<file path="src/rtl/dmem_arbiter.sv">
// rtl/dmem_arbiter.sv - two-master data memory arbiter with starvation guard and locked RMW
//
// Arbitrates a single-port data memory between a CPU and an accelerator.
// The grant is combinational, so an access issues in the same cycle it is requested.
// The CPU normally wins. The accelerator wins once it has been denied STARVE_MAX cycles in a row.
// An accelerator grant with acc_lock set holds the bus for the accelerator.
// That hold lasts for up to LOCK_MAX grants in total.
// Read data returns one cycle after issue and is tagged to the requester that issued the read.
//
// Ports:
//   clk, rst                                     clock, async active-low reset
//   cpu_req/we/addr/wdata -> cpu_stall/rvalid    CPU request side
//   acc_req/we/lock/addr/wdata -> acc_gnt/rvalid accelerator request side
//   rdata                                        shared read data, qualified by *_rvalid
//   mem_en/we/addr/wdata, mem_rdata              memory port
module dmem_arbiter #(
  parameter int DATA_W     = 32,
  parameter int ADDR_W     = 32,
  parameter int STARVE_MAX = 4,
  parameter int LOCK_MAX   = 2
) (
  input  logic              clk,
  input  logic              rst,
  input  logic              cpu_req,
  input  logic              cpu_we,
  input  logic [ADDR_W-1:0] cpu_addr,
  input  logic [DATA_W-1:0] cpu_wdata,
  output logic              cpu_stall,
  output logic              cpu_rvalid,
  input  logic              acc_req,
  input  logic              acc_we,
  input  logic              acc_lock,
  input  logic [ADDR_W-1:0] acc_addr,
  input  logic [DATA_W-1:0] acc_wdata,
  output logic              acc_gnt,
  output logic              acc_rvalid,
  output logic [DATA_W-1:0] rdata,
  output logic              mem_en,
  output logic              mem_we,
  output logic [ADDR_W-1:0] mem_addr,
  output logic [DATA_W-1:0] mem_wdata,
  input  logic [DATA_W-1:0] mem_rdata
);

  localparam int SW = $clog2(STARVE_MAX + 1);
  // One spare count so the post-increment value can reach LOCK_MAX.
  localparam int LW = $clog2(LOCK_MAX + 2);
  localparam logic [SW-1:0] STARVE_TOP = SW'(STARVE_MAX);
  localparam logic [LW-1:0] LOCK_TOP   = LW'(LOCK_MAX);

  typedef enum logic {FREE = 1'b0, LOCK = 1'b1} state_t;

  state_t          state_q, state_d;
  logic [SW-1:0]   starve_cnt_q, starve_cnt_d;
  logic [LW-1:0]   lock_cnt_q, lock_cnt_d, lock_cnt_inc;
  logic            cpu_tag_q, cpu_tag_d;
  logic            acc_tag_q, acc_tag_d;
  logic            cpu_gnt, acc_gnt_w;

  // Grants are qualified by rst so that every output is quiet while reset is held.
  always_comb begin
    cpu_gnt   = 1'b0;
    acc_gnt_w = 1'b0;
    if (rst) begin
      if (state_q == LOCK) begin
        acc_gnt_w = acc_req;
      end else begin
        cpu_gnt   = cpu_req && !(acc_req && (starve_cnt_q == STARVE_TOP));
        acc_gnt_w = acc_req && !cpu_gnt;
      end
    end
  end

  always_comb begin
    state_d      = state_q;
    lock_cnt_d   = lock_cnt_q;
    starve_cnt_d = starve_cnt_q;
    // lock_cnt_inc is the grant count including the current cycle's grant.
    lock_cnt_inc = lock_cnt_q + LW'(1);

    if (acc_gnt_w) begin
      starve_cnt_d = '0;
    end else if (acc_req && (starve_cnt_q != STARVE_TOP)) begin
      starve_cnt_d = starve_cnt_q + SW'(1);
    end

    case (state_q)
      FREE: begin
        if (acc_gnt_w && acc_lock && (LOCK_TOP > LW'(1))) begin
          state_d    = LOCK;
          lock_cnt_d = LW'(1);
        end
      end
      default: begin
        // In LOCK, acc_req alone means a grant, so reaching the cap implies a granted cycle.
        if (!acc_req || !acc_lock || (lock_cnt_inc >= LOCK_TOP)) begin
          state_d    = FREE;
          lock_cnt_d = '0;
        end else begin
          lock_cnt_d = lock_cnt_inc;
        end
      end
    endcase

    cpu_tag_d = cpu_gnt && !cpu_we;
    acc_tag_d = acc_gnt_w && !acc_we;
  end

  always_ff @(posedge clk or negedge rst) begin
    if (!rst) begin
      state_q      <= FREE;
      starve_cnt_q <= '0;
      lock_cnt_q   <= '0;
      cpu_tag_q    <= 1'b0;
      acc_tag_q    <= 1'b0;
    end else begin
      state_q      <= state_d;
      starve_cnt_q <= starve_cnt_d;
      lock_cnt_q   <= lock_cnt_d;
      cpu_tag_q    <= cpu_tag_d;
      acc_tag_q    <= acc_tag_d;
    end
  end

  always_comb begin
    mem_en    = cpu_gnt || acc_gnt_w;
    mem_we    = 1'b0;
    mem_addr  = '0;
    mem_wdata = '0;
    if (cpu_gnt) begin
      mem_we    = cpu_we;
      mem_addr  = cpu_addr;
      mem_wdata = cpu_wdata;
    end else if (acc_gnt_w) begin
      mem_we    = acc_we;
      mem_addr  = acc_addr;
      mem_wdata = acc_wdata;
    end
  end

  assign acc_gnt    = acc_gnt_w;
  assign cpu_stall  = rst && cpu_req && !cpu_gnt;
  assign cpu_rvalid = cpu_tag_q;
  assign acc_rvalid = acc_tag_q;
  assign rdata      = rst ? mem_rdata : '0;

endmodule

</file>
<file path="config.mk">
export PLATFORM = asap7
export DESIGN_NAME = dmem_arbiter
export DESIGN_NICKNAME = d
export VERILOG_FILES = /design/src/rtl/dmem_arbiter.sv
export SDC_FILE = /design/constraint.sdc
export NUM_CORES = 1
export LEC_CHECK = 0
export ABC_AREA = 1
export BUFFER_PORTS_ARGS = -buffer_cell BUFx2_ASAP7_75t_R
export CAP_MARGIN = 20
export CELL_PAD_IN_SITES_DETAIL_PLACEMENT = 1
export CELL_PAD_IN_SITES_GLOBAL_PLACEMENT = 1
export CORE_ASPECT_RATIO = 2
export CORE_MARGIN = 0.5
export CORE_UTILIZATION = 23
export CORNER = BC
export DETAILED_ROUTE_END_ITERATION = 10
export GPL_ROUTABILITY_DRIVEN = 0
export PLACE_DENSITY = 0.89
export SETUP_SLACK_MARGIN = 30.0
export SYNTH_ARGS = -nofsm -noshare
export SYNTH_HDL_FRONTEND = slang
export SYNTH_SLANG_ARGS = --single-unit
</file>
<file path="constraint.sdc">
# times in ps, capacitances in fF
create_clock -name clk -period 360 [get_ports clk]
set_clock_uncertainty 20 [all_clocks]
set_input_delay 72 -clock clk [delete_from_list [all_inputs] [get_ports clk]]
set_output_delay 72 -clock clk [all_outputs]
set_load 1 [all_outputs]
</file>
==> Word level (Yosys, flattened, before mapping) <==
Cells that the tools add are included.
{ "op_classes": {"add_sub_neg": 2, "magnitude_cmp": 1, "n_reduce_logical": 21, "n_eq_ne": 2, "mux": 19} }
{ "ops": {"columns": ["cell", "count"], "rows": [
  ["2-to-1 mux 32 bit", 5],
  ["logical AND 1 bit", 9],
  ["2-to-1 mux 1 bit", 9],
  ["zero test 1 bit", 7],
  ["2-to-1 mux 2 bit", 3],
  ["2-to-1 mux 3 bit", 2],
  ["nonzero test 2 bit", 2],
  ["adder 3 x 1 -> 3 bit (second input constant)", 1],
  ["equality test 3 bit (second input constant)", 1],
  ["logical OR 1 bit", 3],
  ["!= test 3 bit (second input constant)", 1],
  ["adder 2 x 1 -> 2 bit (second input constant)", 1],
  ["greater-or-equal comparator 2 bit (second input constant)", 1]
]} }
{ "word_totals": {"input_bits": 167, "register_bits": 8, "output_inout_bits": 102, "word_cells": 50} }

==> Longest topological paths before layout <==
Gate-level depths: netlist of the first run.
{ "depth": {"depth_word": 11, "depth_mapped": 9, "mapped_depth_nobuf": 7} }

==> Worst setup path after synthesis of the first run <==
OpenSTA, ideal clock, no wires.
{ "synth_timing": {"path_type": "input port to output port", "startpoint": "input port rst", "endpoint": "output port mem_addr[0]", "stages": 7, "path_buffers": 3, "path_slack_ps": 82.7, "arrival_ps": 185.3, "cell_sequence": "BUFx2 NAND2x1 AOI21x1 BUFx4f BUFx4f NAND2x1 OAI21x1"} }
{ "synth_via": {"elab_chain_len": 3, "word_cells_on_any_way": 4, "classes_between": "mux (4)"} }
{ "synth_rtl": {"columns": ["element", "line_no", "source"], "rows": [
  ["start, declared", "23", "input logic rst,"],
  ["2-to-1 mux 1 bit", "64", "if (rst) begin"],
  ["2-to-1 mux 32 bit", "134", "end else if (acc_gnt_w) begin"],
  ["2-to-1 mux 32 bit (*)", "130", "if (cpu_gnt) begin"],
  ["end, declared", "40", "output logic [ADDR_W-1:0] mem_addr,"]
]} }
Mark *: on every way between the ends. The rest lies on a longest branch, timed or not.

==> Worst setup path after layout of the first run <==
{ "layout_timing": {"startpoint": "register starve_cnt_q[0]", "endpoint": "output port mem_addr[22]"} }
{ "layout_via": {"elab_chain_len": 10, "word_cells_on_any_way": 12, "classes_between": "eq/ne (1); mux (6); reduce/logical (5)"} }
{ "layout_rtl": {"columns": ["element", "line_no", "source"], "rows": [
  ["start, declared", "54", "logic [SW-1:0] starve_cnt_q, starve_cnt_d;"],
  ["start signal, assigned", "118", "starve_cnt_q <= starve_cnt_d;"],
  ["equality test 3 bit (*)", "68", "cpu_gnt = cpu_req && !(acc_req && (starve_cnt_q == STARVE_TOP));"],
  ["logical AND 1 bit (*)", "68", null],
  ["zero test 1 bit (*)", "68", null],
  ["logical AND 1 bit (*)", "68", null],
  ["zero test 1 bit", "69", "acc_gnt_w = acc_req && !cpu_gnt;"],
  ["logical AND 1 bit", "69", null],
  ["2-to-1 mux 1 bit", "65", "if (state_q == LOCK) begin"],
  ["2-to-1 mux 1 bit", "64", null],
  ["2-to-1 mux 32 bit", "134", null],
  ["2-to-1 mux 32 bit (*)", "130", null]
]} }
Marked as above.

==> out/qor.txt, run 1 <==
CP endpoint: mem_addr[22]
R2R cell count: 9
# hold bufs at CTS: 0
Cell Chain, Critical Path: NAND2x1 -> NOR2x1 -> NAND2x1 -> AOI21x1 -> BUFx3 -> BUFx16f -> NAND2x1 -> OAI21x1 -> BUFx2
Die Ht: 16.2 um
Num CTS Buffers: 3
ANT cells: 0
GRT overflow: 0
worst-margin pin slew: 67.7 ps
worst hold path type: input pin to async pin
CTS sink count: 7
post-detail-place hpwl: 921 um
Detailed Route Iter0 Violations: 6
share of the synthesized area in the top cell type: 28.9%
final antenna-violating net count: 0
Worst VDD drop: 2040 uV
first-pass GRT wire length: 1660 um
post-route clock period utilization: 90.9%
wire length per cell: 1.57 um
Syn Inst Count: 293
Buffers on Ports: 268
final hold vios: 0
P per Cell Area: 7450 nW/um2
RSZ-0062 raised after global routing: yes
Die W: 8.62 um
Nets: 748
top_reg_cell synth: DFFASRHQNx1
Crit path max-delay family: simple AND/OR/NAND/NOR gates
Die ar.: 140 um2
final setup margin: 32.9 ps
CP Data Arrival Time: 235 ps
Filler Cell Count: 968
clock slew at reported path FFs: 11 ps
DR pass1 iterations: 2
fmax: 3060 MHz
H-tree Lvls: 1
Placeable Area: 114 um2
CP Buf/Inv Count: 3
Final Util: 46.9%
vias after detailed routing: 3,496
post-synthesis sequential area ratio: 9.95%
Layout area overhead: 101%
most frequent cell after synthesis: INVx1
root buf cell: BUFx4
crit path max fanout: 34
# DRC: 0
placed instance area: 48.8 um2
Setup TNS: 0 ps
reg2reg end: starve_cnt_q[2]$_DFFE_PN0P_
number of distinct library cells after synthesis: 16
Yosys reg bits: 7
RR Startpoint: starve_cnt_q[0]$_DFFE_PN0P_
adder-cell share of the synthesized area: 0%
relative max-transition margin: 78.9%
DRT Wirelength: 1090 um
max capacitance violation total: 0
main combinational cell family by area after synthesis: simple AND/OR/NAND/NOR gates
synth cell count leaders: INVx1, NAND2x1, OAI21x1
CP max stage cell: DFFASRHQNx1
peak per-stage delay on the critical path: 48 ps
async set-or-reset flop fraction in the synthesized netlist: 100%
non-filler cells, final: 692
cell taking the most area after synthesis: OAI21x1
XOR/XNOR Fraction of Synth Area: 0.601%
Initial Util: 23.3%
Placement Rows: 56
post-synthesis compound-gate area fraction: 31.6%
Yosys Warn Count: 1
CTS tree: built
total power: 0.399 mW
Worst Setup Start Kind: register
GRT Overall Usage: 8.98%
largest net degree at the start of global routing: 69
Critical Path RT: 268 ps
Worst-Skew Late Latency: 35 ps
placed cell count: 665
synthesized area per cell: 0.0911 um2
maximum root-to-sink buffer count: 2
share of cells above drive strength 1: 62.1%
vias in the first global route: 3,610
most frequent cell on the critical path: NAND2x1
reg-to-reg slack, setup: 138 ps
top cells by area, synth: OAI21x1, NAND2x1, INVx1
crit path from: starve_cnt_q[0]$_DFFE_PN0P_
post-route cell area: 53.6 um2
routed vias/inst: 5.05
Crit. End Element: output pin
WS Path Type: register to output pin
P_leak: 33.9 nW
mapped cell area: 26.7 um2
final setup vio count: 0
pre-CTS WS: 53.4 ps
Period minus WS final: 327 ps
Crit path depth: 9
simple-gate share of the synthesized area: 38.4%
I/O Pins: 269
Slew Limit Fails: 0
worst hold slack: 10.6 ps
status: complete, no violations
## layout make-up
type / count / area (um2) / area share (%)
well taps: 112 / 3.27 / 6.10
clock buffers: 4 / 0.539 / 1.01
inverters: 76 / 3.37 / 6.29
tie cells: 7 / 0.306 / 0.571
flip-flops and latches: 7 / 2.65 / 4.95
multi-input cells: 191 / 20.1 / 37.4
repair buffers: 295 / 23.4 / 43.6
## worst min path at each step
| stage | from | end | slack (ps) |
|---|---|---|---|
| 4_1_cts | rst | state_q$_DFF_PN0_ | 11 |
| 3_5_place_dp | lock_cnt_q[0]$_DFFE_PN0P_ | lock_cnt_q[0]$_DFFE_PN0P_ | 21 |
| 5_1_grt | rst | state_q$_DFF_PN0_ | 10 |
| 3_3_place_gp | lock_cnt_q[0]$_DFFE_PN0P_ | lock_cnt_q[0]$_DFFE_PN0P_ | 21 |
| 2_1_floorplan | lock_cnt_q[0]$_DFFE_PN0P_ | lock_cnt_q[0]$_DFFE_PN0P_ | 18 |
| 6_report | rst | state_q$_DFF_PN0_ | 11 |
## per-layer routing
layer / vias up / track usage, % / routed length, um
M7: - / 0 / 0
M6: 0 / 0 / 0
M5: 0 / 2.69 / 60
M4: 90 / 6.45 / 172
M3: 332 / 17.4 / 485
M2: 1649 / 17.5 / 366
M1: 1425 / - / -
## flip-flops by register name, summed over array words and instances (netlist names)
| name | count |
|---|---|
| acc_rvalid | 1 |
| lock_cnt_q | 1 |
| state_q | 1 |
| starve_cnt_q | 3 |
| cpu_rvalid | 1 |
## cell families after synthesis
family,Yosys count
compound gates,73
flops,7
simple gates,117
other cells,1
xor+xnor,1
buf+inv,94
## layout by cell type (no fill, tap or decap), types with 4 or more instances in the layout
cell | netlist | routed
AND2x2 | 36 | 36
AOI21x1 | 4 | 4
BUFx2 | 10 | 268
BUFx3 | 0 | 15
BUFx6f | 5 | 4
DFFASRHQNx1 | 7 | 7
INVx1 | 75 | 74
NAND2x1 | 71 | 50
NAND2x2 | 0 | 21
NOR2x1 | 8 | 8
OAI21x1 | 66 | 66
TIEHIx1 | 1 | 7
## what timing repair did
item	in CTS	in global routing
cloned	0	2
gates resized for setup	1	29
pin swaps	0	4
setup buffers	0	21
setup endpoints to repair	27	63
## power breakdown
group | internal, mW | switching, mW
Combinational | 0.157 | 0.142
Clock | 0.0383 | 0.0127
Sequential | 0.0401 | 0.00918
Power figures use the tool's default switching activity.
==> run 2: changes to the inputs <==
--- a/config.mk
+++ b/config.mk
@@ -5,14 +5,13 @@
 export SDC_FILE = /design/constraint.sdc
 export NUM_CORES = 1
 export LEC_CHECK = 0
-export ABC_AREA = 1
+export ABC_AREA = 0
 export BUFFER_PORTS_ARGS = -buffer_cell BUFx2_ASAP7_75t_R
 export CAP_MARGIN = 20
 export CELL_PAD_IN_SITES_DETAIL_PLACEMENT = 1
 export CELL_PAD_IN_SITES_GLOBAL_PLACEMENT = 1
 export CORE_ASPECT_RATIO = 2
-export CORE_MARGIN = 0.5
-export CORE_UTILIZATION = 23
+export CORE_UTILIZATION = 25
 export CORNER = BC
 export DETAILED_ROUTE_END_ITERATION = 10
 export GPL_ROUTABILITY_DRIVEN = 0
==> constraint.sdc (replaced) <==
# times in ps, capacitances in fF
create_clock -name clk -period 420 [get_ports clk]
set_clock_uncertainty 20 [all_clocks]
set_input_delay 84 -clock clk [delete_from_list [all_inputs] [get_ports clk]]
set_output_delay 84 -clock clk [all_outputs]
set_load 1 [all_outputs]
==> run 2 against run 1 <==
Sequential power decreased by 23%. Register-to-register slack gained 63 ps. Utilization decreased by 3.0 points. Cell count down 4.2%. Flip-flop and latch count did not move. Count of clock-buffer cells in the layout stayed put. Synthesized cell count increased by 1.7%. Largest power group unchanged.
==> out/qor.txt, run 2 <==
largest net degree at the start of global routing: 82
top cells by area, synth: AND2x2, AND3x1, AO21x1
# DRC: 0
crit path from: rst
DR pass1 iterations: 3
Setup TNS: 0 ps
Num CTS Buffers: 3
Nets: 719
RR Startpoint: state_q$_DFF_PN0_
vias in the first global route: 4,116
Cell Chain, Critical Path: BUFx2 -> BUFx24 -> AND2x2 -> AO21x2 -> BUFx2
area taken by multi-input logic gates: 22.9 um2
crit path max fanout: 81
pre-CTS WS: 75.4 ps
Initial Util: 25.5%
status: complete, no violations
number of distinct library cells after synthesis: 27
post-CTS sizing: 0
commonest non-fill, non-tap cell in the layout: BUFx2
GRT Overall Usage: 9.99%
final hold vios: 0
post-synthesis sequential area ratio: 9.03%
relative max-transition margin: 58.2%
Die W: 9.67 um
Period minus WS final: 373 ps
Worst VDD drop: 1320 uV
Yosys Warn Count: 1
fmax: 2680 MHz
Crit. End Element: output pin
root buf cell: BUFx4
routed vias/inst: 5.84
clock slew at reported path FFs: 9 ps
Largest Register: starve_cnt_q
post-route clock period utilization: 88.8%
CTS tree: built
Detailed Route Iter0 Violations: 74
Buffers on Ports: 268
Placement Rows: 56
HP Start: acc_we
first-pass GRT wire length: 2110 um
async set-or-reset flop fraction in the synthesized netlist: 100%
synth cell count leaders: AND2x2, AND3x1, AO21x1
H-tree Lvls: 1
WS Path Type: input pin to output pin
Layout area overhead: 71.8%
Die Ht: 17.3 um
P per Cell Area: 5070 nW/um2
Filler Cell Count: 966
maximum root-to-sink buffer count: 2
peak per-stage delay on the critical path: 38 ps
final setup vio count: 0
most frequent cell on the critical path: BUFx2
Die ar.: 167 um2
share of the synthesized area in the top cell type: 29.5%
ANT cells: 0
synthesized area per cell: 0.0986 um2
final setup margin: 47.2 ps
worst hold slack: 38.1 ps
Crit path max-delay family: buffers and inverters
Slew Limit Fails: 0
worst hold path type: input pin to register
mapped cell area: 29.4 um2
Syn Inst Count: 298
Worst Setup Start Kind: input pin
P_leak: 34.4 nW
share of cells above drive strength 1: 75.7%
total power: 0.256 mW
wire length per cell: 2.15 um
worst-margin pin slew: 134 ps
FF/Latch Area: 2.65 um2
top_reg_cell synth: DFFASRHQNx1
# hold bufs at CTS: 0
most frequent cell after synthesis: AND2x2
cell taking the most area after synthesis: AND2x2
CTS sink count: 7
RSZ-0062 raised after global routing: no
CP Data Arrival Time: 269 ps
Worst-Skew Late Latency: 34 ps
GRT overflow: 0
max capacitance violation total: 0
Critical Path RT: 316 ps
number of flip-flops in the largest register: 3
leading cell types in the layout, fill and taps excluded: BUFx2, AND2x2, AND3x1
final antenna-violating net count: 0
Placeable Area: 115 um2
post-detail-place hpwl: 1220 um
vias after detailed routing: 3,872
Post-CTS Setup Inserts: 0
Yosys reg bits: 7
Final Util: 43.8%
DRT Wirelength: 1430 um
I/O Pins: 269
CP Buf/Inv Count: 3
CP max stage cell: AND2x2
[run 2: layout make-up]
| cell class | count | share of cell area (%) |
|---|---|---|
| timing repair buffer | 275 | 40.8 |
| multi-input combinational | 251 | 45.5 |
| sequential | 7 | 5.26 |
| tap | 112 | 6.47 |
| inverter | 7 | 0.607 |
| tie | 7 | 0.607 |
| clock buffer | 4 | 0.751 |
[run 2: layer usage]
layer  vias up  wire [um]  global-route usage [%]  part of all wire, %
M1        1499          -                       -                    -
M2        1870        393                    16.5                   28
M3         337        685                    21.1                   48
M4         166        194                    5.75                   14
M5           0        153                    5.44                   11
M6           0          0                       0                    0
M7           -          0                       0                    0
[run 2: report_power, final]
group	leakage [nW]	internal [mW]	switching (mW)
Combinational	33.4	0.109	0.0792
Clock	0.272	0.0200	0.00920
Sequential	0.768	0.0298	0.00798
[run 2: through the flow]
step	instance area [um2]	cells
floorplan	29.6	304
global placement	50.1	659
detailed placement	50.1	659
CTS	50.5	663
global route	50.5	663
finish	50.5	663
[run 2: kinds of logic after synthesis]
logic type	after synthesis	share of synthesized area, %
other cells	1	0.149
xor+xnor	1	0.546
simple gates	180	54.4
compound gates	70	23.2
flops	7	9.03
buf+inv	39	12.7
[run 2: path summary, 6_finish.rpt]
check | to | slack, ps | depth (start not counted)
min in group asynchronous | state_q$_DFF_PN0_ | 40 | 1
max in group asynchronous | starve_cnt_q[2]$_DFFE_PN0P_ | 267 | 2
max reg2reg | state_q$_DFF_PN0_ | 202 | 5
min | acc_rvalid$_DFF_PN0_ | 38 | 2
min reg2reg | lock_cnt_q[0]$_DFFE_PN0P_ | 38 | 2
max | mem_wdata[6] | 47 | 5
==> run 3: changes to the inputs <==
--- a/config.mk
+++ b/config.mk
@@ -15,6 +15,7 @@
 export CORNER = BC
 export DETAILED_ROUTE_END_ITERATION = 10
 export GPL_ROUTABILITY_DRIVEN = 0
+export MAX_ROUTING_LAYER = M5
 export PLACE_DENSITY = 0.89
 export SETUP_SLACK_MARGIN = 30.0
 export SYNTH_ARGS = -nofsm -noshare
==> run 3 against run 2 <==
Utilization did not move. Global-route usage rose by 2.7 points. Highest routed layer unchanged. Worst hold slack got worse by 0.46 ps. Largest cell class unchanged. First-iteration DRC count decreased by 26%. Cell area unchanged.
==> out/qor.txt, run 3 (synthesized netlist as in run 2, its figures left out) <==
status: complete, no violations
largest net degree at the start of global routing: 82
clock slew at reported path FFs: 9 ps
GRT overflow: 0
I/O Pins: 269
Placeable Area: 115 um2
number of flip-flops in the largest register: 3
first-pass GRT wire length: 2040 um
DR pass1 iterations: 3
Slew Limit Fails: 0
CTS tree: built
worst hold path type: register to register
Post-CTS Setup Inserts: 0
vias after detailed routing: 3,794
ANT cells: 0
post-detail-place hpwl: 1210 um
Largest Register: starve_cnt_q
CTS sink count: 7
P_leak: 34.4 nW
routed vias/inst: 5.72
P per Cell Area: 5070 nW/um2
GRT Overall Usage: 12.6%
commonest non-fill, non-tap cell in the layout: BUFx2
leading cell types in the layout, fill and taps excluded: BUFx2, AND2x2, AND3x1
max capacitance violation total: 0
fmax: 2640 MHz
# hold bufs at CTS: 0
worst-margin pin slew: 143 ps
wire length per cell: 2.11 um
Die ar.: 167 um2
Initial Util: 25.5%
final hold vios: 0
post-route clock period utilization: 90.2%
final setup vio count: 0
Num CTS Buffers: 3
Die W: 9.67 um
pre-CTS WS: 75.6 ps
Critical Path RT: 316 ps
final setup margin: 41.1 ps
Placement Rows: 56
post-CTS sizing: 0
Die Ht: 17.3 um
relative max-transition margin: 55.3%
vias in the first global route: 4,045
Crit. End Element: output pin
RSZ-0062 raised after global routing: no
Worst-Skew Late Latency: 34 ps
Nets: 719
# DRC: 0
Period minus WS final: 379 ps
Layout area overhead: 71.8%
Worst Setup Start Kind: input pin
CP Data Arrival Time: 275 ps
Worst VDD drop: 1320 uV
Setup TNS: 0 ps
share of cells above drive strength 1: 75.7%
DRT Wirelength: 1400 um
Buffers on Ports: 268
final antenna-violating net count: 0
root buf cell: BUFx4
WS Path Type: input pin to output pin
crit path max fanout: 81
H-tree Lvls: 1
maximum root-to-sink buffer count: 2
Detailed Route Iter0 Violations: 55
## run 3: cell counts in the layout (fill, tap and decap cells not counted)
Identical to the previous run, type by type.
## run 3: routing by layer
metal / up-vias / track usage, % / routed length [um]
M4: 172 / 4.47 / 172
M5: 0 / 6.79 / 186
M3: 318 / 19.1 / 629
M6: 0 / - / 0
M1: 1499 / - / -
M7: - / - / 0
M2: 1805 / 17.3 / 412
## run 3: cell type report
type | instances | area, um2
clock buffer | 4 | 0.379
fill | 948 | 64.6
inverter | 7 | 0.306
multi-input combinational | 251 | 22.9
sequential | 7 | 2.65
tap | 112 | 3.27
tie | 7 | 0.306
timing repair buffer | 275 | 20.6
## run 3: power breakdown
part,internal [mW],switching (mW)
clock,0.0200,0.00927
combinational,0.110,0.0793
sequential,0.0298,0.00791
## run 3: worst paths after layout
kind | startpoint | endpoint | slack (ps) | cells after the start
max | rst | mem_wdata[6] | 41 | 5
min | starve_cnt_q[0]$_DFFE_PN0P_ | starve_cnt_q[1]$_DFFE_PN0P_ | 38 | 2
max reg2reg | state_q$_DFF_PN0_ | state_q$_DFF_PN0_ | 206 | 5
min reg2reg | starve_cnt_q[0]$_DFFE_PN0P_ | starve_cnt_q[1]$_DFFE_PN0P_ | 38 | 2
max in group asynchronous | rst | starve_cnt_q[1]$_DFFE_PN0P_ | 261 | 2
min in group asynchronous | rst | starve_cnt_q[0]$_DFFE_PN0P_ | 41 | 1
## run 3: per-stage QoR
stage / std cells / power (mW) / util [%] / cell area, um2 / hold slack, ps
floorplan: 304 / 0.163 / - / 29.6 / 34.1
global placement: 659 / 0.224 / 43.5 / 50.1 / 36.8
detailed placement: 659 / 0.228 / 43.5 / 50.1 / 37.6
CTS: 663 / 0.257 / 43.8 / 50.5 / 37.4
global route: 663 / 0.265 / 43.8 / 50.5 / 37.8
finish: 663 / 0.256 / 43.8 / 50.5 / 37.6
## run 3: worst max-delay path: stages
cell and delay [ps]:
BUFx2 34, BUFx24 37, AND2x2 39, AO21x2 17, BUFx2 15
